Note: the PDK is modified. The flow below ran on IHP SG13G2 with a modified .lib file, in which the cells' delays, pin capacitances and power were randomly rescaled. The results are therefore not those of the original IHP SG13G2. The other PDK files (.lef, .gds, wire RC) are unchanged.

File: src/rtl/calc_entry_fsm.sv
`timescale 1ns/1ps
// Decimal operand/operator entry from keypad codes; block write of OP1/OP2/OPR/RESULT to RAM on ENTER.
// Latency: key effects visible one cycle after the char_valid strobe; each RAM word takes >=1 cycle.
// Backpressure: a word is held on mem_addr/mem_wdata until mem_ready; keys arriving while busy are dropped.
module calc_entry_fsm #(
    parameter int DATA_W     = 32,
    parameter int MAX_DIGITS = 9,
    parameter int ADDR_W     = 10,
    parameter int BASE_ADDR  = 0
) (
    input  logic              iCLK_50,
    input  logic              iRST_n,
    input  logic [3:0]        char_code,
    input  logic              char_valid,
    output logic              mem_we,
    output logic [ADDR_W-1:0] mem_addr,
    output logic [DATA_W-1:0] mem_wdata,
    input  logic              mem_ready,
    output logic [DATA_W-1:0] op1,
    output logic [DATA_W-1:0] op2,
    output logic [3:0]        opr,
    output logic [3:0]        digit_cnt,
    output logic              busy,
    output logic              ovf_err,
    output logic              done
);

    typedef enum logic [2:0] {
        S_IDLE, S_OP1, S_OP2, S_WR_OP1, S_WR_OP2, S_WR_OPR, S_WR_RES
    } state_t;

    localparam logic [DATA_W-1:0] TEN = DATA_W'(10);

    state_t            state, state_nxt;
    logic [DATA_W-1:0] op1_q, op2_q;
    logic [3:0]        opr_q, cnt_q, op1_cnt_q;
    logic              ovf_q, done_q;

    logic              in_wr, key_vld;
    logic              is_digit, is_op, is_ent, is_bs;
    logic [DATA_W-1:0] op_cur;
    logic [DATA_W+3:0] op_ext, mac;
    logic              digit_ok;

    assign in_wr    = state inside {S_WR_OP1, S_WR_OP2, S_WR_OPR, S_WR_RES};
    assign key_vld  = char_valid && !in_wr;
    assign is_digit = (char_code <= 4'd9);
    assign is_op    = (char_code >= 4'hA) && (char_code <= 4'hD);
    assign is_ent   = (char_code == 4'hE);
    assign is_bs    = (char_code == 4'hF);

    // op*10+d in DATA_W+4 bits: any carry into the top nibble means the operand would not fit
    assign op_cur   = (state == S_OP2) ? op2_q : op1_q;
    assign op_ext   = {4'b0000, op_cur};
    assign mac      = (op_ext << 3) + (op_ext << 1) + {{DATA_W{1'b0}}, char_code};
    assign digit_ok = (cnt_q < 4'(MAX_DIGITS)) && (mac[DATA_W+3:DATA_W] == 4'b0000);

    always_ff @(posedge iCLK_50 or negedge iRST_n) begin
        if (!iRST_n) state <= S_IDLE;
        else         state <= state_nxt;
    end

    always_comb begin
        state_nxt = state;
        case (state)
            S_IDLE: if (key_vld && is_digit) state_nxt = S_OP1;
            S_OP1: begin
                if (key_vld && is_op)                       state_nxt = S_OP2;
                else if (key_vld && is_bs && cnt_q <= 4'd1) state_nxt = S_IDLE;
            end
            S_OP2: begin
                if (key_vld && is_bs && cnt_q == 4'd0)       state_nxt = S_OP1;
                else if (key_vld && is_ent && cnt_q != 4'd0) state_nxt = S_WR_OP1;
            end
            S_WR_OP1: if (mem_ready) state_nxt = S_WR_OP2;
            S_WR_OP2: if (mem_ready) state_nxt = S_WR_OPR;
            S_WR_OPR: if (mem_ready) state_nxt = S_WR_RES;
            S_WR_RES: if (mem_ready) state_nxt = S_IDLE;
            default:  state_nxt = S_IDLE;
        endcase
    end

    always_ff @(posedge iCLK_50 or negedge iRST_n) begin
        if (!iRST_n) begin
            op1_q     <= '0;
            op2_q     <= '0;
            opr_q     <= '0;
            cnt_q     <= '0;
            op1_cnt_q <= '0;
            ovf_q     <= 1'b0;
            done_q    <= 1'b0;
        end else begin
            done_q <= (state == S_WR_RES) && mem_ready;
            if (key_vld) begin
                case (state)
                    S_IDLE: if (is_digit) begin
                        op1_q <= DATA_W'(char_code);
                        op2_q <= '0;
                        opr_q <= '0;
                        cnt_q <= 4'd1;
                        ovf_q <= 1'b0;
                    end
                    S_OP1: begin
                        if (is_digit) begin
                            if (digit_ok) begin
                                op1_q <= mac[DATA_W-1:0];
                                cnt_q <= cnt_q + 4'd1;
                            end else begin
                                ovf_q <= 1'b1;
                            end
                        end else if (is_op) begin
                            opr_q     <= char_code;
                            op1_cnt_q <= cnt_q;
                            cnt_q     <= 4'd0;
                        end else if (is_bs) begin
                            if (cnt_q > 4'd1) begin
                                op1_q <= op1_q / TEN;
                                cnt_q <= cnt_q - 4'd1;
                            end else begin
                                op1_q <= '0;
                                cnt_q <= 4'd0;
                            end
                        end
                    end
                    S_OP2: begin
                        if (is_digit) begin
                            if (digit_ok) begin
                                op2_q <= mac[DATA_W-1:0];
                                cnt_q <= cnt_q + 4'd1;
                            end else begin
                                ovf_q <= 1'b1;
                            end
                        end else if (is_op && cnt_q == 4'd0) begin
                            opr_q <= char_code;
                        end else if (is_bs) begin
                            if (cnt_q != 4'd0) begin
                                op2_q <= op2_q / TEN;
                                cnt_q <= cnt_q - 4'd1;
                            end else begin
                                // back out of the operator: resume editing op1 where it was left
                                opr_q <= '0;
                                cnt_q <= op1_cnt_q;
                            end
                        end
                    end
                    default: ;
                endcase
            end
        end
    end

    always_comb begin
        mem_we    = 1'b0;
        mem_addr  = '0;
        mem_wdata = '0;
        busy      = 1'b0;
        case (state)
            S_WR_OP1: begin
                mem_we    = 1'b1;
                busy      = 1'b1;
                mem_addr  = ADDR_W'(BASE_ADDR);
                mem_wdata = op1_q;
            end
            S_WR_OP2: begin
                mem_we    = 1'b1;
                busy      = 1'b1;
                mem_addr  = ADDR_W'(BASE_ADDR + 1);
                mem_wdata = op2_q;
            end
            S_WR_OPR: begin
                mem_we    = 1'b1;
                busy      = 1'b1;
                mem_addr  = ADDR_W'(BASE_ADDR + 2);
                mem_wdata = DATA_W'(opr_q);
            end
            S_WR_RES: begin
                mem_we    = 1'b1;
                busy      = 1'b1;
                mem_addr  = ADDR_W'(BASE_ADDR + 3);
                mem_wdata = '0;
            end
            default: ;
        endcase
    end

    assign op1       = op1_q;
    assign op2       = op2_q;
    assign opr       = opr_q;
    assign digit_cnt = cnt_q;
    assign ovf_err   = ovf_q;
    assign done      = done_q;

endmodule

File: config.mk
export PLATFORM = ihp-sg13g2
export DESIGN_NAME = calc_entry_fsm
export DESIGN_NICKNAME = d
export VERILOG_FILES = /design/src/rtl/calc_entry_fsm.sv
export SDC_FILE = /design/constraint.sdc
export NUM_CORES = 1
export LEC_CHECK = 0
export BUFFER_PORTS_ARGS = -buffer_cell sg13g2_buf_2
export CAP_MARGIN = 5
export CORE_MARGIN = 25
export CORE_UTILIZATION = 25
export DETAILED_ROUTE_END_ITERATION = 10
export LIB_FILES = /design/modified/sg13g2_stdcell_typ_1p20V_25C.lib
export SETUP_SLACK_MARGIN = 0.02
export SLEW_MARGIN = 20
export SYNTH_ARGS = -nofsm -noshare
export SYNTH_HDL_FRONTEND = slang
export SYNTH_SLANG_ARGS = --single-unit
File: constraint.sdc
create_clock -name iCLK_50 -period 10.4 [get_ports iCLK_50]
set_input_delay 1.04 -clock iCLK_50 [delete_from_list [all_inputs] [get_ports iCLK_50]]
set_output_delay 1.04 -clock iCLK_50 [all_outputs]
set_load 0.005 [all_outputs]
File: ihp-sg13g2_excerpts/config.mk
# Some lines of ihp-sg13g2/config.mk
# A value set with ?= is a default, which the design's own settings replace.
export DONT_USE_CELLS += \
sg13g2_lgcp_1 \
sg13g2_sighold \
sg13g2_slgcp_1 \
sg13g2_dfrbp_2
export CORE_MARGIN ?= 17.5
export PLACE_DENSITY ?= 0.65
export MIN_ROUTING_LAYER    ?= Metal2
export MAX_ROUTING_LAYER    ?= Metal5
File: ihp-sg13g2_excerpts/tech.lef
# Some lines of ihp-sg13g2/lef/sg13g2_tech.lef
LAYER Metal1
  TYPE ROUTING ;
  DIRECTION HORIZONTAL ;
  PITCH 0.42 ;
  WIDTH 0.16 ;
END Metal1
LAYER Metal2
  TYPE ROUTING ;
  DIRECTION VERTICAL ;
  PITCH 0.48 ;
  WIDTH 0.20 ;
END Metal2
LAYER Metal3
  TYPE ROUTING ;
  DIRECTION HORIZONTAL ;
  PITCH 0.42 ;
  WIDTH 0.20 ;
END Metal3
LAYER Metal4
  TYPE ROUTING ;
  DIRECTION VERTICAL ;
  PITCH 0.48 ;
  WIDTH 0.20 ;
END Metal4
LAYER Metal5
  TYPE ROUTING ;
  DIRECTION HORIZONTAL ;
  PITCH 0.42 ;
  WIDTH 0.20 ;
END Metal5
# Some lines of ihp-sg13g2/lef/sg13g2_stdcell.lef
SITE CoreSite
  CLASS CORE ;
  SIZE 0.48 BY 3.78 ;
END CoreSite
File: ihp-sg13g2_excerpts/setRC.tcl
# Some lines of ihp-sg13g2/setRC.tcl
# Resistance in kohm and capacitance in pF, per um of wire. Final timing uses extracted values instead.
set_layer_rc -layer Metal2 -resistance 2.53519E-03 -capacitance 1.69121E-04
set_layer_rc -layer Metal3 -resistance 1.54329E-03 -capacitance 1.82832E-04
set_layer_rc -layer Metal4 -resistance 6.31424E-04 -capacitance 1.66454E-04
set_layer_rc -layer Metal5 -resistance 6.84051E-04 -capacitance 8.57431E-05
set_wire_rc -signal -resistance 2.07259E-03 -capacitance 1.73072E-04
set_wire_rc -clock -resistance 2.48603E-03 -capacitance 1.44812E-04
File: ihp-sg13g2_excerpts/modified/cells.lib
/* modified .lib (not the original values) */
/* Excerpt of the modified library that the flow read. Cells: for some kinds of gate, the type with
   the most total area after synthesis of run 1. Some cells of the worst setup path after synthesis
   of run 1 are included. Some of that path's arcs have their delay table, with only the index
   points near the path's slews and loads. Of an arc's conditions, only those that set its delay on
   the path are kept. Further tables are examples, with their first few index points only.
   Everything else is left out. */
/* /design/modified/sg13g2_stdcell_typ_1p20V_25C.lib (modified) */
library (sg13g2_stdcell_typ_1p20V_25C) {
  delay_model : table_lookup;
  capacitive_load_unit (1,pf);
  leakage_power_unit : "1pW";
  time_unit : "1ns";
  voltage_unit : "1V";
  input_threshold_pct_fall : 50;
  input_threshold_pct_rise : 50;
  nom_voltage : 1.2;
  output_threshold_pct_fall : 50;
  output_threshold_pct_rise : 50;
  slew_lower_threshold_pct_fall : 20;
  slew_lower_threshold_pct_rise : 20;
  slew_upper_threshold_pct_fall : 80;
  slew_upper_threshold_pct_rise : 80;
  power_lut_template (POWER_7x7ds1) {
    variable_1 : input_transition_time;
    variable_2 : total_output_net_capacitance;
  }
  lu_table_template (TIMING_DELAY_7x7ds1) {
    variable_1 : input_net_transition;
    variable_2 : total_output_net_capacitance;
  }
  power_lut_template (passive_POWER_7x1ds1) {
    variable_1 : input_transition_time;
  }
  cell (sg13g2_a21oi_1) {
    area : 9.072;
    cell_leakage_power : 70.9757;
    pin (Y) {
      direction : "output";
      function : "!((A1*A2)+B1)";
    }
    pin (A1) {
      direction : "input";
      capacitance : 0.00310434;
    }
    pin (A2) {
      direction : "input";
      capacitance : 0.00314097;
    }
    pin (B1) {
      direction : "input";
      capacitance : 0.00296464;
    }
  }
  cell (sg13g2_a221oi_1) {
    area : 14.5152;
    pin (Y) {
      direction : "output";
      function : "!((A1*A2)+(B1*B2)+C1)";
      timing () {
        related_pin : "B1";
        timing_sense : negative_unate;
        timing_type : combinational;
        when : "(A1 * !A2 * B2 * !C1)";
        cell_rise (TIMING_DELAY_7x7ds1) {
          index_1 ("0.0186, 0.0966");
          index_2 ("0.001, 0.0234");
          values ( \
            "0.137427, 0.426574", \
            "0.175831, 0.469368" \
          );
        }
      }
    }
    pin (A1) {
      direction : "input";
      capacitance : 0.00305555;
    }
    pin (A2) {
      direction : "input";
      capacitance : 0.00309254;
    }
    pin (B1) {
      direction : "input";
      capacitance : 0.00301227;
    }
    pin (B2) {
      direction : "input";
      capacitance : 0.00311121;
    }
    pin (C1) {
      direction : "input";
      capacitance : 0.00294158;
    }
  }
  cell (sg13g2_and2_1) {
    area : 9.072;
    cell_leakage_power : 101.831;
    pin (X) {
      direction : "output";
      function : "(A*B)";
      timing () {
        related_pin : "A";
        timing_sense : positive_unate;
        timing_type : combinational;
        cell_rise (TIMING_DELAY_7x7ds1) {
          index_1 ("0.0186, 0.0966");
          index_2 ("0.001, 0.0234");
          values ( \
            "0.0616567, 0.125626", \
            "0.0915931, 0.156468" \
          );
        }
      }
    }
    pin (A) {
      direction : "input";
      capacitance : 0.00213575;
    }
    pin (B) {
      direction : "input";
      capacitance : 0.00213034;
    }
  }
  cell (sg13g2_buf_1) {
    area : 7.2576;
    cell_leakage_power : 40.8173;
    pin (X) {
      direction : "output";
      function : "A";
    }
    pin (A) {
      direction : "input";
      capacitance : 0.00242183;
    }
  }
  cell (sg13g2_buf_4) {
    area : 14.5152;
    pin (X) {
      direction : "output";
      function : "A";
      timing () {
        related_pin : "A";
        timing_sense : positive_unate;
        timing_type : combinational;
        cell_fall (TIMING_DELAY_7x7ds1) {
          index_1 ("0.0186, 0.0966");
          index_2 ("0.001, 0.0936");
          values ( \
            "0.0880469, 0.178571", \
            "0.140782, 0.232728" \
          );
        }
      }
    }
    pin (A) {
      direction : "input";
      capacitance : 0.0039613;
    }
  }
  cell (sg13g2_dfrbpq_1) {
    area : 48.9888;
    cell_leakage_power : 326.73;
    pin (Q) {
      direction : "output";
      function : "IQ";
      timing () {
        related_pin : "CLK";
        timing_sense : non_unate;
        timing_type : rising_edge;
        cell_rise (TIMING_DELAY_7x7ds1) {
          index_1 ("0.0186, 0.0966, 0.174");
          index_2 ("0.0234, 0.039, 0.0648");
          values ( \
            "0.217125, 0.259575, 0.330007", \
            "0.254508, 0.297071, 0.367153", \
            "0.279545, 0.322098, 0.392169" \
          );
        }
      }
    }
    pin (CLK) {
      direction : "input";
      capacitance : 0.00315744;
      internal_power () {
        rise_power (passive_POWER_7x1ds1) {
          index_1 ("0.0186, 0.0966, 0.174");
          values ( \
            "0.0109363, 0.0105539, 0.01058" \
          );
        }
      }
    }
    pin (D) {
      direction : "input";
      capacitance : 0.00161837;
    }
    pin (RESET_B) {
      direction : "input";
      capacitance : 0.00579879;
    }
    ff (IQ,IQN) {
      clear : "RESET_B'";
      clocked_on : "CLK";
      next_state : "D";
    }
  }
  cell (sg13g2_inv_1) {
    area : 5.4432;
    cell_leakage_power : 39.692;
    pin (Y) {
      direction : "output";
      function : "!(A)";
      timing () {
        related_pin : "A";
        timing_sense : negative_unate;
        timing_type : combinational;
        cell_rise (TIMING_DELAY_7x7ds1) {
          index_1 ("0.0186, 0.0966");
          index_2 ("0.001, 0.0234, 0.039");
          values ( \
            "0.0191252, 0.0789541, 0.119167", \
            "0.0370451, 0.118462, 0.160278" \
          );
        }
      }
    }
    pin (A) {
      direction : "input";
      capacitance : 0.00338359;
    }
  }
  cell (sg13g2_mux2_1) {
    area : 18.144;
    cell_leakage_power : 103.462;
    pin (X) {
      direction : "output";
      function : "(!S*A0)+(S*A1)";
      timing () {
        related_pin : "A1";
        timing_sense : positive_unate;
        timing_type : combinational;
        cell_fall (TIMING_DELAY_7x7ds1) {
          index_1 ("0.0186, 0.0966, 0.174");
          index_2 ("0.001, 0.0234");
          values ( \
            "0.127061, 0.225016", \
            "0.168564, 0.267812", \
            "0.200036, 0.302068" \
          );
        }
      }
    }
    pin (A0) {
      direction : "input";
      capacitance : 0.00239127;
    }
    pin (A1) {
      direction : "input";
      capacitance : 0.00248076;
    }
    pin (S) {
      direction : "input";
      capacitance : 0.00434327;
    }
  }
  cell (sg13g2_nand2_1) {
    area : 7.2576;
    cell_leakage_power : 55.247;
    pin (Y) {
      direction : "output";
      function : "!(A*B)";
      internal_power () {
        related_pin : "B";
        rise_power (POWER_7x7ds1) {
          index_1 ("0.0186, 0.0966");
          index_2 ("0.001, 0.0234, 0.039");
          values ( \
            "0.00118925, 0.0012792, 0.00126416", \
            "0.00109625, 0.00119621, 0.00119938" \
          );
        }
      }
    }
    pin (A) {
      direction : "input";
      capacitance : 0.00251076;
    }
    pin (B) {
      direction : "input";
      capacitance : 0.00259096;
    }
  }
  cell (sg13g2_nand4_1) {
    area : 10.8864;
    pin (Y) {
      direction : "output";
      function : "!(A*B*C*D)";
      timing () {
        related_pin : "C";
        timing_sense : negative_unate;
        timing_type : combinational;
        cell_fall (TIMING_DELAY_7x7ds1) {
          index_1 ("0.0186, 0.0966");
          index_2 ("0.001, 0.0234, 0.039");
          values ( \
            "0.129871, 0.421667, 0.622578", \
            "0.171938, 0.470847, 0.672443" \
          );
        }
      }
    }
    pin (A) {
      direction : "input";
      capacitance : 0.0024978;
    }
    pin (B) {
      direction : "input";
      capacitance : 0.002619;
    }
    pin (C) {
      direction : "input";
      capacitance : 0.00263529;
    }
    pin (D) {
      direction : "input";
      capacitance : 0.00260943;
    }
  }
  cell (sg13g2_nor2_1) {
    area : 7.2576;
    cell_leakage_power : 46.4372;
    pin (Y) {
      direction : "output";
      function : "!(A+B)";
      timing () {
        related_pin : "B";
        timing_sense : negative_unate;
        timing_type : combinational;
        cell_fall (TIMING_DELAY_7x7ds1) {
          index_1 ("0.0186, 0.0966");
          index_2 ("0.001, 0.0234");
          values ( \
            "0.0351019, 0.117985", \
            "0.0691144, 0.19165" \
          );
        }
      }
    }
    pin (A) {
      direction : "input";
      capacitance : 0.00273661;
    }
    pin (B) {
      direction : "input";
      capacitance : 0.00262715;
    }
  }
  cell (sg13g2_o21ai_1) {
    area : 9.072;
    cell_leakage_power : 73.4512;
    pin (Y) {
      direction : "output";
      function : "!((A1+A2)*B1)";
      timing () {
        related_pin : "A2";
        timing_sense : negative_unate;
        timing_type : combinational;
        cell_rise (TIMING_DELAY_7x7ds1) {
          index_1 ("0.0966, 0.174");
          index_2 ("0.001, 0.0234");
          values ( \
            "0.0861395, 0.246952", \
            "0.106371, 0.281059" \
          );
        }
      }
      internal_power () {
        related_pin : "B1";
        rise_power (POWER_7x7ds1) {
          index_1 ("0.0186, 0.0966, 0.174");
          index_2 ("0.001, 0.0234");
          values ( \
            "0.00105295, 0.00137225", \
            "0.00095759, 0.0012255", \
            "0.00104978, 0.00113556" \
          );
        }
      }
    }
    pin (A1) {
      direction : "input";
      capacitance : 0.00286582;
    }
    pin (A2) {
      direction : "input";
      capacitance : 0.00283951;
    }
    pin (B1) {
      direction : "input";
      capacitance : 0.00272819;
    }
  }
  cell (sg13g2_or2_1) {
    area : 9.072;
    cell_leakage_power : 76.9797;
    pin (X) {
      direction : "output";
      function : "(A+B)";
    }
    pin (A) {
      direction : "input";
      capacitance : 0.00313531;
    }
    pin (B) {
      direction : "input";
      capacitance : 0.00291734;
    }
  }
  cell (sg13g2_or3_1) {
    area : 12.7008;
    pin (X) {
      direction : "output";
      function : "(A+B+C)";
      timing () {
        related_pin : "C";
        timing_sense : positive_unate;
        timing_type : combinational;
        cell_rise (TIMING_DELAY_7x7ds1) {
          index_1 ("0.0186, 0.0966");
          index_2 ("0.001, 0.0234");
          values ( \
            "0.0823431, 0.178882", \
            "0.135265, 0.233115" \
          );
        }
      }
    }
    pin (A) {
      direction : "input";
      capacitance : 0.00329467;
    }
    pin (B) {
      direction : "input";
      capacitance : 0.00321009;
    }
    pin (C) {
      direction : "input";
      capacitance : 0.00305191;
    }
  }
  cell (sg13g2_tielo) {
    area : 7.2576;
    cell_leakage_power : 24.2962;
    pin (L_LO) {
      direction : "output";
      function : "0";
    }
  }
  cell (sg13g2_xnor2_1) {
    area : 14.5152;
    cell_leakage_power : 101.279;
    pin (Y) {
      direction : "output";
      function : "!(A^B)";
      timing () {
        related_pin : "B";
        timing_sense : non_unate;
        timing_type : combinational;
        cell_fall (TIMING_DELAY_7x7ds1) {
          index_1 ("0.0966, 0.174");
          index_2 ("0.001, 0.0234");
          values ( \
            "0.0655047, 0.16836", \
            "0.0808232, 0.198542" \
          );
        }
      }
    }
    pin (A) {
      direction : "input";
      capacitance : 0.00713967;
    }
    pin (B) {
      direction : "input";
      capacitance : 0.00646215;
    }
  }
}
(results with the modified .lib)
# Yosys cells after proc, flatten, opt, wreduce, memory -nomap -nowiden
# Cells that the tools add are included.
dict set report word_totals {
  output_inout_bits 118
  word_cells 133
  ff_bits 81
}
dict set report op_classes {
  bitwise 1
  n_addsub 4
  order_cmp 6
  n_mux 50
  div_mod_pow 2
  reduce_logical 31
  eq_ne 31
}
# operator n
set ops {}
lappend ops {{32-bit 2-to-1 mux} 12}
lappend ops {{32-bit case mux with 2 select lines} 2}
lappend ops {{32-bit case mux with 3 select lines} 1}
lappend ops {{4-bit 2-to-1 mux} 17}
lappend ops {{32-bit by 4-bit divider with 32-bit output, second input constant} 2}
lappend ops {{35-bit by 33-bit adder with 36-bit output} 1}
lappend ops {{36-bit by 4-bit adder with 36-bit output} 1}
lappend ops {{3-bit 2-to-1 mux} 9}
lappend ops {{4-bit case mux with 3 select lines} 2}
lappend ops {{3-bit inequality test, second input constant} 7}
lappend ops {{3-bit case mux with 7 select lines} 1}
lappend ops {{2-bit inequality test, second input constant} 10}
lappend ops {{7-bit AND reduction} 2}
lappend ops {{1-bit logical AND} 12}
lappend ops {{6-bit AND reduction} 2}
lappend ops {{3-bit == test, second input constant} 3}
lappend ops {{3-bit by 2-bit inequality test with 1-bit output, second input constant} 3}
lappend ops {{4-bit == test, second input constant} 2}
lappend ops {{4-bit <= comparator, second input constant} 2}
lappend ops {{4-bit logical NOT} 2}
lappend ops {{8-bit AND reduction} 1}
lappend ops {{4-bit nonzero test} 2}
lappend ops {{3-bit by 2-bit == test with 1-bit output, second input constant} 2}
lappend ops {{2-bit case mux with 3 select lines} 1}
lappend ops {{21 further kinds} 26}

# Depth between registers and ports, before layout
# Gate-level depths: netlist of run 1.
dict set report depth {
  depth_word 9
  depth_mapped 52
  ltp_nobuf 32
}

# Worst setup path before layout of run 1
# OpenSTA, ideal clock, no wires.
dict set report synth_path {
  path_type {reg-to-reg}
  startpoint {reg op2_q[31], in the netlist op2[31]}
  endpoint {reg op2_q[0], in the netlist op2[0]}
  path_slack_ps 2322
  arrival_time_ps 7949
  setup_time_ps 129
  stages_incl_launch_ff 49
  t_required_ps 10271
  cell_sequence {dfrbpq_1 -> buf_16 -> buf_2 -> xnor2_1 -> mux2_1 -> a221oi_1 -> a22oi_1 -> buf_8 -> a221oi_1 -> or3_2 -> buf_8 -> nand3_1 -> mux2_1 -> a22oi_1 -> buf_4 -> nor4_1 -> o21ai_1 -> nand4_1 -> [13 not listed] -> or2_2 -> buf_8 -> buf_16 -> and4_1 -> or4_1 -> or3_1 -> buf_4 -> nand3b_1 -> nand3_1 -> a221oi_1 -> buf_4 -> nor2_1 -> a221oi_1 -> buf_4 -> or3_1 -> a21o_1 -> nand4_1 -> o21ai_1}
}
dict set report synth_via {
  elab_chain_len 7
  word_cells_on_any_way 13
  classes_between {add/sub (2); div (1); eq/ne (1); mux (6); reduce/logical (3)}
}
# item line
set synth_rtl {}
lappend synth_rtl {{start: declaration} 35} ;# logic [DATA_W-1:0] op1_q, op2_q;
lappend synth_rtl {{start signal: assignment} 128} ;# op2_q <= mac[DATA_W-1:0];
lappend synth_rtl {{start signal: assignment} 137} ;# op2_q <= op2_q / TEN;
lappend synth_rtl {{parallel branches: the longest is 7 deep, another holds 32-bit by 4-bit divider with 32-bit output} -}
# Several ways; the timed one is not identified. The select of a mux whose other input is x is not followed.
# A chain may end at the register's enable or synchronous reset.

# Final worst setup path of run 1
dict set report layout_path {
  startpoint {reg op1_q[28], in the netlist op1[28]}
  endpoint {reg op1_q[1], in the netlist op1[1]}
}
dict set report layout_via {
  elab_chain_len 7
  word_cells_on_any_way 13
  classes_between {add/sub (2); div (1); eq/ne (1); mux (6); reduce/logical (3)}
}
# item line
set layout_rtl {}
lappend layout_rtl {{start: declaration} 35}
lappend layout_rtl {{start signal: assignment} 97} ;# op1_q <= DATA_W'(char_code);
lappend layout_rtl {{start signal: assignment} 106} ;# op1_q <= mac[DATA_W-1:0];
lappend layout_rtl {{start signal: assignment} 117} ;# op1_q <= op1_q / TEN;
lappend layout_rtl {{parallel branches: the longest is 7 deep, another holds 32-bit by 4-bit divider with 32-bit output} -}
# Several ways; the timed one is not identified. The select of a mux whose other input is x is not followed.

# The excerpt's cells in the synthesized netlist of run 1
# cell_type n total_area_um2
set synth_cell_usage {}
lappend synth_cell_usage {dfrbpq_1 81 3968.1}
lappend synth_cell_usage {o21ai_1 375 3402.0}
lappend synth_cell_usage {nand2_1 338 2453.1}
lappend synth_cell_usage {a21oi_1 259 2349.6}
lappend synth_cell_usage {nor2_1 288 2090.2}
lappend synth_cell_usage {buf_1 230 1669.2}
lappend synth_cell_usage {mux2_1 83 1506.0}
lappend synth_cell_usage {buf_4 99 1437.0}
lappend synth_cell_usage {a221oi_1 96 1393.5}
lappend synth_cell_usage {xnor2_1 90 1306.4}
lappend synth_cell_usage {nand4_1 65 707.6}
lappend synth_cell_usage {and2_1 67 607.8}
lappend synth_cell_usage {inv_1 107 582.4}
lappend synth_cell_usage {or2_1 38 344.7}
lappend synth_cell_usage {or3_1 10 127.0}
lappend synth_cell_usage {tielo 1 7.3}
lappend synth_cell_usage {{other types (27)} 820 9503.6}
lappend synth_cell_usage {total 3047 33455.5}

# Cell delays on the worst setup path before layout of run 1
# OpenSTA, ideal clock, no wires.
dict set report synth_path_start {
  path_type {reg-to-reg}
  launch_clock_arrival_ns 0.0000
}
# cell_type arc edge_in_out in_slew_ns load_cap_pF cell_delay_ns out_arrival_ns
set synth_arcs {}
lappend synth_arcs {dfrbpq_1 {CLK to Q} {rise to rise} 0.0000 0.0236 0.2086 0.2086}
lappend synth_arcs {buf_16 {A to X} {rise to rise} 0.1016 0.0222 0.1403 0.3489}
lappend synth_arcs {buf_2 {A to X} {rise to rise} 0.0331 0.0314 0.1547 0.5036}
lappend synth_arcs {xnor2_1 {B to Y} {rise to fall} 0.1049 0.0080 0.0999 0.6035}
lappend synth_arcs {mux2_1 {A1 to X} {fall to fall} 0.0681 0.0030 0.1624 0.7659}
lappend synth_arcs {a221oi_1 {B2 to Y} {fall to rise} 0.0480 0.0032 0.1991 0.9650}
lappend synth_arcs {a22oi_1 {A2 to Y} {rise to fall} 0.1604 0.0090 0.1953 1.1603}
lappend synth_arcs {buf_8 {A to X} {fall to fall} 0.1331 0.0207 0.1678 1.3281}
lappend synth_arcs {a221oi_1 {B1 to Y} {fall to rise} 0.0391 0.0110 0.2767 1.6048}
lappend synth_arcs {or3_2 {C to X} {rise to rise} 0.3069 0.0147 0.2807 1.8855}
lappend synth_arcs {buf_8 {A to X} {rise to rise} 0.0788 0.0268 0.1343 2.0198}
lappend synth_arcs {nand3_1 {C to Y} {rise to fall} 0.0416 0.0024 0.1207 2.1405}
lappend synth_arcs {{[25 not listed]} - - - - - -}
lappend synth_arcs {buf_4 {A to X} {fall to fall} 0.0567 0.0198 0.1323 6.1915}
lappend synth_arcs {nand3b_1 {C to Y} {fall to rise} 0.0441 0.0027 0.0767 6.2682}
lappend synth_arcs {nand3_1 {B to Y} {rise to fall} 0.0607 0.0030 0.1314 6.3996}
lappend synth_arcs {a221oi_1 {B2 to Y} {fall to rise} 0.1010 0.0041 0.2386 6.6381}
lappend synth_arcs {buf_4 {A to X} {rise to rise} 0.1793 0.0261 0.2328 6.8709}
lappend synth_arcs {nor2_1 {B to Y} {rise to fall} 0.0700 0.0102 0.1024 6.9733}
lappend synth_arcs {a221oi_1 {A1 to Y} {fall to rise} 0.0788 0.0041 0.2260 7.1993}
lappend synth_arcs {buf_4 {A to X} {rise to rise} 0.1751 0.0241 0.2286 7.4280}
lappend synth_arcs {or3_1 {C to X} {rise to rise} 0.0673 0.0028 0.1232 7.5511}
lappend synth_arcs {a21o_1 {A1 to X} {rise to rise} 0.0371 0.0027 0.1364 7.6876}
lappend synth_arcs {nand4_1 {C to Y} {rise to fall} 0.0408 0.0027 0.1639 7.8514}
lappend synth_arcs {o21ai_1 {A2 to Y} {fall to rise} 0.1236 0.0016 0.0977 7.9491}
dict set report synth_capture {
  arrival_time_ns 7.9491
  t_required_ns 10.2713
  path_slack_ns 2.3222
}

(results with the modified .lib)
==> impl_metrics.ini, run 1 <==
[run_status]
status = complete, but fails checks
violations = max-fanout violations

[route]
ant_nets = 0
wl_metal2_um = 44300
viasPerCell = 7.10
vias = 22600
drtIter0Drc = 1667
wl_metal4_um = 6300
routed-wl-metal3_um = 41700
wl_per_cell_um = 29.1
drt-total-wl_um = 92500
drcViolationCount = 0
drt-pass1-iter-count = 5

[synthesis]
synthXorXnorAreaFrac_pct = 4.25
synth.avg_cell_area_um2 = 11.0
synth_flop_cell = dfrbpq_1
synth_compound_area_share_pct = 28.2
synth.largest_area_cell = dfrbpq_1
ys_seq_elements = 81
yosysSeqAreaShare_pct = 11.9
yosys_warnings = 1
synth_comb_area_leader = simple AND/OR/NAND/NOR gates
ys_types = 43
synthTopCellsByArea = dfrbpq_1 (12%), o21ai_1 (10%), nand2_1 (7.3%)
synthMuxAreaShare_pct = 5.47
synth-simple-area-share_pct = 33.7
syn_area_um2 = 33500
synth_top_area_share_pct = 11.9
synth_cells = 3047

[clocking]
h-tree-depth = 4
cts_hold_buf = 0
cts_tree = done
clock_sinks = 81
cts_buffers = 17
clockRootBuffer = buf_16
insertion_delay_ns = 0.35
clockBufferDepth = 2
clk_pin_slew_ns = 0.04

[setup_path]
ff2ff_setup_slack_ns = 0.62
crit_path_start = op1[28]$_DFFE_PN0P_
cp-start-kind = flop
cp.required_ns = 10.60
max_stage_delay_ns = 0.40
cp_max_fo = 8
crit_path_end_kind = flop
path_common_cell = buf_1
r2r-start = op1[28]$_DFFE_PN0P_
cp_slowest_cell = a221oi_1
worst-r2r-cell-count = 41
arrival_ns = 9.98
r2r-end = op1[1]$_DFFE_PN0P_
worst-path-buf-inv = 10
critPathKind = reg2reg
critPathTopFamily = compound AO/OA/AOI/OAI gates

[hold_path]
hp-class = reg2reg
hp-start = op1_cnt_q[3]$_DFFE_PN0P_
min_delay_path_depth = 2
hold-path-endpoint = op1_cnt_q[3]$_DFFE_PN0P_

[floorplan]
io_pins = 126
fp.dieW_um = 416
start_util_pct = 25.2
fp.dieArea_um2 = 173000
core_area_um2 = 133000
fp.dieH_um = 416
tap_cells = 0
fp-row-count = 96

[finish]
final_layout_size_suffix_gt1_share_pct = 8.08
seq_area_um2 = 3970
syn_to_final_growth_pct = 1.39
nets = 3174
mostFrequentLayoutCells = buf_1 (401), o21ai_1 (375), nand2_1 (334)
antenna_cells = 0
nFillCells = 9591
final_cells = 3179
multi_input_area_um2 = 24100
layout_commonest_cell = buf_1

[sta]
tns_ns = 0
drv_fanout = 1
hold_violations = 0
fin_crit_sh_pct = 94.1
max_freq_mhz = 102
final_critical_path_setup_slack_ns = 0.618
relSlewSlack_pct = 69.1
finalCriticalPeriod_ns = 9.78
finalMaxSlewViolations = 0
worst-slew-pin-transition_ns = 0.774
finClkSkew_ns = 0.0185
setup_viol = 0

[global_route]
antenna_found_initial = 0
grt_use_total_pct = 6.60
grt_pass1_wl_um = 139000
grt_start_max_net_pins = 17
first_global_vias = 20500
overflow = 0

[placed_design]
globalplace.congestion = 0.514
placed_cells = 3077
port_buffers = 117
dp_hpwl_um = 74100
pre_cts_ws_ns = 0.191

[flow_run]
max_cap_violations = 0
[worst min-delay path, stage by stage, from the launching register on]
cell	delay (ns)
dfrbpq_1	0.18
nand2_1	0.05
o21ai_1	0.04
[routing by layer]
metal	GRT usage, %	part of all wire, %	vias to the layer above
Metal1	-	-	10900
Metal3	10.7	45	1133
Metal2	16.1	48	10500
Metal5	0	0.17	-
Metal4	0.0825	6.8	25
[kinds of logic (layout without fill, tap and decap cells)]
family,after synthesis,after routing
multiplexers,92,92
XOR/XNOR,98,98
AND/OR/NAND/NOR,1275,1275
other,1,8
buffers and inverters,575,700
AO/OA/AOI/OAI,925,925
flip-flops,81,81
[registers in the layout, indices dropped and copies added, names as in the netlist]
name	count
op1	32
op2	32
digit_cnt	4
op1_cnt_q	4
opr	4
state	3
done	1
ovf_err	1
[how the worst max path moves through the flow]
stage                         end  cells past startpoint  slack (ns)
2_1_floorplan  op2[0]$_DFFE_PN0P_                     48        2.32
4_1_cts        op1[1]$_DFFE_PN0P_                     37        0.05
6_report       op1[1]$_DFFE_PN0P_                     41        0.62
3_5_place_dp   op1[1]$_DFFE_PN0P_                     34        0.19
3_3_place_gp   op1[0]$_DFFE_PN0P_                     37        0.28
5_1_grt        op2[0]$_DFFE_PN0P_                     41       -0.08
[per-stage QoR]
step / area (um^2) / hold slack (ns) / util, %
final: 33900 / 0.306 / 25.6
after global routing: 33900 / 0.339 / 25.6
after detailed placement: 32400 / 0.296 / 24.4
after floorplan: 33500 / 0.277 / -
after CTS: 33200 / 0.307 / 25.1
after global placement: 32400 / 0.292 / 24.4
[synth_stat cells, types with 2 or more instances]
library cell    n
buf_1         230
and3_1         28
inv_1         107
mux4_1          8
buf_8          30
nor2b_2         4
or3_2           2
nor4_2          9
mux2_1         83
nor2b_1        30
nor3_2          8
nand2_1       338
nand2b_2        5
a22oi_1       101
nor2_1        288
nand3_1       131
nand3b_1        8
xnor2_1        90
and2_1         67
or4_1          10
buf_16          4
or3_1          10
buf_2          95
o21ai_1       375
dfrbpq_1       81
nand4_1        65
a21oi_2         6
nor4_1         40
nor3_1         98
nand2_2         8
xor2_1          8
or2_1          38
a221oi_1       96
nand2b_1       45
and4_1         30
a21o_1         88
buf_4          99
a21oi_1       259
nor2_2         12
inv_2          10
[cell type report]
type / instances / share of cell area, %
multi-input cells: 2390 / 71.0
repair buffers: 551 / 12.7
flip-flops and latches: 81 / 11.7
clock buffers: 17 / 2.27
inverters: 117 / 1.93
clock inverters: 15 / 0.241
tie cells: 8 / 0.171
[what timing repair did]
item	CTS	global route
gates resized for setup	0	37
endpoints found under the setup margin	0	55
setup buffers	0	70
Power of run 1 is not shown: default switching activity piles up to over one toggle a cycle in this logic, so the estimate is an artifact.
==> run 2, diff against run 1 <==
- CORE_UTILIZATION: 25 -> 45
(results with the modified .lib)
==> run 2 against run 1 <==
Effect of this change: the flow still finishes with violations (max-fanout violations); count of clock-buffer cells in the layout stayed put; flip-flop and latch count did not move; clock skew fell by 0.0097 ns.
==> impl_metrics.ini, run 2 (synthesized netlist as in run 1, its figures left out) <==
[run_status]
status = complete, but fails checks
violations = max-fanout violations

[clocking]
clk_pin_slew_ns = 0.05
cts_tree = done
clock_sinks = 81
insertion_delay_ns = 0.46
cts_hold_buf = 0
cts_buffers = 17
h-tree-depth = 4
clockBufferDepth = 2
clockRootBuffer = buf_8

[finish]
syn_to_final_growth_pct = 1.61
mostFrequentLayoutCells = buf_1 (399), o21ai_1 (375), nand2_1 (333)
antenna_cells = 0
final_layout_size_suffix_gt1_share_pct = 8.29
nets = 3180
layout_commonest_cell = buf_1

[sta]
max_freq_mhz = 100
worst-slew-pin-transition_ns = 0.899
final_critical_path_setup_slack_ns = 0.424
finClkSkew_ns = 0.00878
drv_fanout = 1
setup_viol = 0
hold_violations = 0
fin_crit_sh_pct = 95.9
relSlewSlack_pct = 64.1
finalCriticalPeriod_ns = 9.98
finalMaxSlewViolations = 0
timing.hold.ws_ns = 0.322

[route]
viasPerCell = 7.29
wl_per_cell_um = 28.7
ant_nets = 0
drt-pass1-iter-count = 8
drtIter0Drc = 2279
drt-total-wl_um = 91400
vias = 23200
drcViolationCount = 0

[global_route]
overflow = 0
antenna_found_initial = 0
grt_use_total_pct = 10.9
first_global_vias = 21000
grt_pass1_wl_um = 138000
grt_start_max_net_pins = 17

[setup_path]
cp_slowest_cell = nand4_1
critPathKind = reg2reg
critPathTopFamily = compound AO/OA/AOI/OAI gates
cp_max_fo = 7
cp.required_ns = 10.73
cp-start-kind = flop
arrival_ns = 10.31
path_common_cell = buf_1
max_stage_delay_ns = 0.39
worst-path-buf-inv = 10
crit_path_end_kind = flop

[floorplan]
fp.dieW_um = 323
core_area_um2 = 73000
fp-row-count = 71
start_util_pct = 45.8
io_pins = 126
fp.dieArea_um2 = 104000
tap_cells = 0
fp.dieH_um = 323

[placed_design]
dp_hpwl_um = 72400
pre_cts_ws_ns = -0.389
port_buffers = 117
globalplace.congestion = 0.552

[hold_path]
hp-class = reg2reg

[flow_run]
max_cap_violations = 0
[run 2: changes by cell type in the layout (fill, tap and decap cells not counted), moves of 3 or more]
cell,previous run,this run
buf_2,145,151
nor2_1,280,285
nor2_2,20,15
nor4_1,37,34
nor4_2,12,15
[run 2: worst paths after layout]
check | cells past startpoint | endpoint | slack, ns | from
max | 40 | op1[1]$_DFFE_PN0P_ | 0.42 | op1[27]$_DFFE_PN0P_
min in group asynchronous | 1 | op2[22]$_DFFE_PN0P_ | 0.87 | iRST_n
min | 2 | op1_cnt_q[3]$_DFFE_PN0P_ | 0.32 | op1_cnt_q[3]$_DFFE_PN0P_
min reg2reg | 2 | op1_cnt_q[3]$_DFFE_PN0P_ | 0.32 | op1_cnt_q[3]$_DFFE_PN0P_
max reg2reg | 40 | op1[1]$_DFFE_PN0P_ | 0.42 | op1[27]$_DFFE_PN0P_
max in group asynchronous | 5 | op1[2]$_DFFE_PN0P_ | 7.76 | iRST_n
[run 2: layout make-up]
| cell class | count | area [um^2] |
|---|---|---|
| clock inverters | 15 | 81.6 |
| flip-flops and latches | 81 | 3970 |
| inverters | 117 | 655 |
| tie cells | 8 | 58.1 |
| repair buffers | 557 | 4390 |
| fillers | 4693 | 39000 |
| clock buffers | 17 | 749 |
| multi-input cells | 2390 | 24100 |
[run 2: worst min-delay path, delay by kind of cell, from the launching register on]
kind | cells | cell delay, ns
AOI/OAI and AO/OA | 1 | 0.05
DFF | 1 | 0.18
and+or+nand+nor | 1 | 0.06
[run 2: timing repair]
item | in CTS | in global routing
setup buffers | 5 | 84
resized for setup | 0 | 29
pin swaps | 3 | 45
setup endpoints to repair | 6 | 11
[run 2: through the flow]
stage	cell area (um^2)	utilization (%)	setup TNS, ns	std cells
global placement	32300	44.2	0	3064
detailed placement	32300	44.2	-1.03	3064
finish	34000	46.5	0	3185
floorplan	33500	-	0	3054
CTS	33200	45.4	-0.0508	3101
global route	34000	46.5	-0.425	3185
[run 2: layer usage]
metal	up-vias	wire length, um	track usage [%]
Metal2	10700	42200	26.2
Metal4	46	8730	0.979
Metal1	10900	-	-
Metal5	-	273	0
Metal3	1548	40200	17.2
Power of run 2 is left out for the same reason.
==> run 3, diff against run 2 <==
- clock period: 10.4 -> 9.2 ns (I/O delays scaled with it)
(results with the modified .lib)
==> run 3 against run 2 <==
Effect of this change: the run ends with max-fanout violations, negative setup slack unresolved; global-route usage is 0.29 points higher; non-clock buffer count is 164 higher; count of clock-buffer cells in the layout stayed put; largest cell class unchanged; setup slack worse by 0.72 ns.
==> impl_metrics.ini, run 3 (synthesized netlist as in run 1, its figures left out) <==
[route]
viasPerCell = 7.15
drtIter0Drc = 2383
vias = 24000
drcViolationCount = 0
wl_per_cell_um = 28.0
drt-pass1-iter-count = 5
drt-total-wl_um = 93900
ant_nets = 0

[global_route]
antenna_found_initial = 0
grt_pass1_wl_um = 143000
first_global_vias = 21600
grt_start_max_net_pins = 17
overflow = 0
grt_use_total_pct = 11.1

[setup_path]
r2r-start = op2[31]$_DFFE_PN0P_
r2r-end = op2[0]$_DFFE_PN0P_
cp.required_ns = 9.53
cp_max_fo = 8
crit_path_end_kind = flop
critPathTopFamily = simple AND/OR/NAND/NOR gates
path_common_cell = buf_2
ff2ff_setup_slack_ns = -0.29
crit_path_start = op2[31]$_DFFE_PN0P_
cp-start-kind = flop
cp_slowest_cell = nand4_1
critPathKind = reg2reg
worst-r2r-cell-count = 45
worst-path-buf-inv = 13
max_stage_delay_ns = 0.46
arrival_ns = 9.83

[hold_path]
hp-start = op1_cnt_q[3]$_DFFE_PN0P_
hp-class = reg2reg
hold-path-endpoint = op1_cnt_q[3]$_DFFE_PN0P_
min_delay_path_depth = 2

[placed_design]
port_buffers = 117
dp_hpwl_um = 72700
globalplace.congestion = 0.565

[clocking]
clk_pin_slew_ns = 0.05
clock_sinks = 81
h-tree-depth = 4
clockBufferDepth = 2
cts_tree = done
cts_buffers = 17
insertion_delay_ns = 0.47
clockRootBuffer = buf_8

[floorplan]
start_util_pct = 45.8
fp.dieH_um = 323
io_pins = 126
fp.dieArea_um2 = 104000
tap_cells = 0
fp.dieW_um = 323
fp-row-count = 71
core_area_um2 = 73000

[sta]
worst-slew-pin-transition_ns = 0.802
relSlewSlack_pct = 68.0
max_freq_mhz = 105
tns_ns = -0.802
finalCriticalPeriod_ns = 9.49
finalMaxSlewViolations = 0
finClkSkew_ns = 0.0158
final_critical_path_setup_slack_ns = -0.294
setup_viol = 3
fin_crit_sh_pct = 103
drv_fanout = 1
hold_violations = 0
rsz0062_at_grt = yes

[finish]
final_layout_size_suffix_gt1_share_pct = 11.3
nFillCells = 4644
fin_util_pct = 49.0
antenna_cells = 0
syn_to_final_growth_pct = 6.98
layout_commonest_cell = buf_1
mostFrequentLayoutCells = buf_1 (501), o21ai_1 (375), nand2_1 (328)
nets = 3344

[run_status]
status = complete, but fails checks
violations = max-fanout violations, negative setup slack

[flow_run]
max_cap_violations = 0
run 3: cell count changes in the layout (fill, tap and decap cells not counted), moves of 11 or more:
| cell | previous run | this run |
|---|---|---|
| buf_8 | 3 | 20 |
| buf_1 | 399 | 501 |
| nor2_2 | 15 | 26 |
| nor3_1 | 98 | 83 |
| buf_2 | 151 | 193 |
| nor2_1 | 285 | 274 |
| nor3_2 | 8 | 23 |
run 3: how the worst max path moves through the flow:
| stage | to | slack, ns | cells past startpoint |
|---|---|---|---|
| 2_1_floorplan | op2[0]$_DFFE_PN0P_ | 1.12 | 48 |
| 3_3_place_gp | op2[0]$_DFFE_PN0P_ | -0.25 | 37 |
| 3_5_place_dp | op2[1]$_DFFE_PN0P_ | -0.77 | 38 |
| 4_1_cts | op2[1]$_DFFE_PN0P_ | 0.01 | 42 |
| 5_1_grt | op2[1]$_DFFE_PN0P_ | -0.87 | 44 |
| 6_report | op2[0]$_DFFE_PN0P_ | -0.29 | 45 |
run 3: worst reg2reg max path: cells and delay by family, from the launching register on:
family / cells / stage delay (ns)
compound gates: 9 / 2.03
buf+inv: 13 / 2.42
flops: 1 / 0.23
mux: 2 / 0.50
simple gates: 21 / 4.15
run 3: what timing repair did:
action / in CTS / in global routing
setup buffers: 66 / 105
cloned: 0 / 0
endpoints found under the setup margin: 23 / 64
resized for setup: 24 / 126
pin swaps: 46 / 114
hold buffers: 0 / 0
run 3: routing by layer:
metal	up-vias	global-route usage, %	wire (um)
Metal5	-	0	185
Metal4	34	0.688	8750
Metal3	1588	17.4	40900
Metal2	11100	27.5	44100
Metal1	11200	-	-
run 3: area by class of cell:
| cell class | count | area, um^2 | share of cell area (%) |
|---|---|---|---|
| clock buffer | 17 | 749 | 2.09 |
| multi-input combinational | 2390 | 24300 | 68.0 |
| timing repair buffer | 721 | 5950 | 16.6 |
| inverter | 117 | 655 | 1.83 |
| sequential | 81 | 3980 | 11.1 |
| clock inverter | 15 | 81.6 | 0.228 |
| tie | 8 | 58.1 | 0.162 |
run 3: stage by stage:
step / setup WS, ns / hold WS, ns / cell area, um^2 / cells
after floorplan: 1.12 / 0.277 / 33500 / 3054
after global placement: -0.251 / 0.288 / 33000 / 3146
after detailed placement: -0.769 / 0.304 / 33000 / 3146
after CTS: 0.0133 / 0.318 / 34400 / 3244
after global routing: -0.872 / 0.345 / 35800 / 3349
final: -0.294 / 0.317 / 35800 / 3349
Power of run 3 is left out for the same reason.
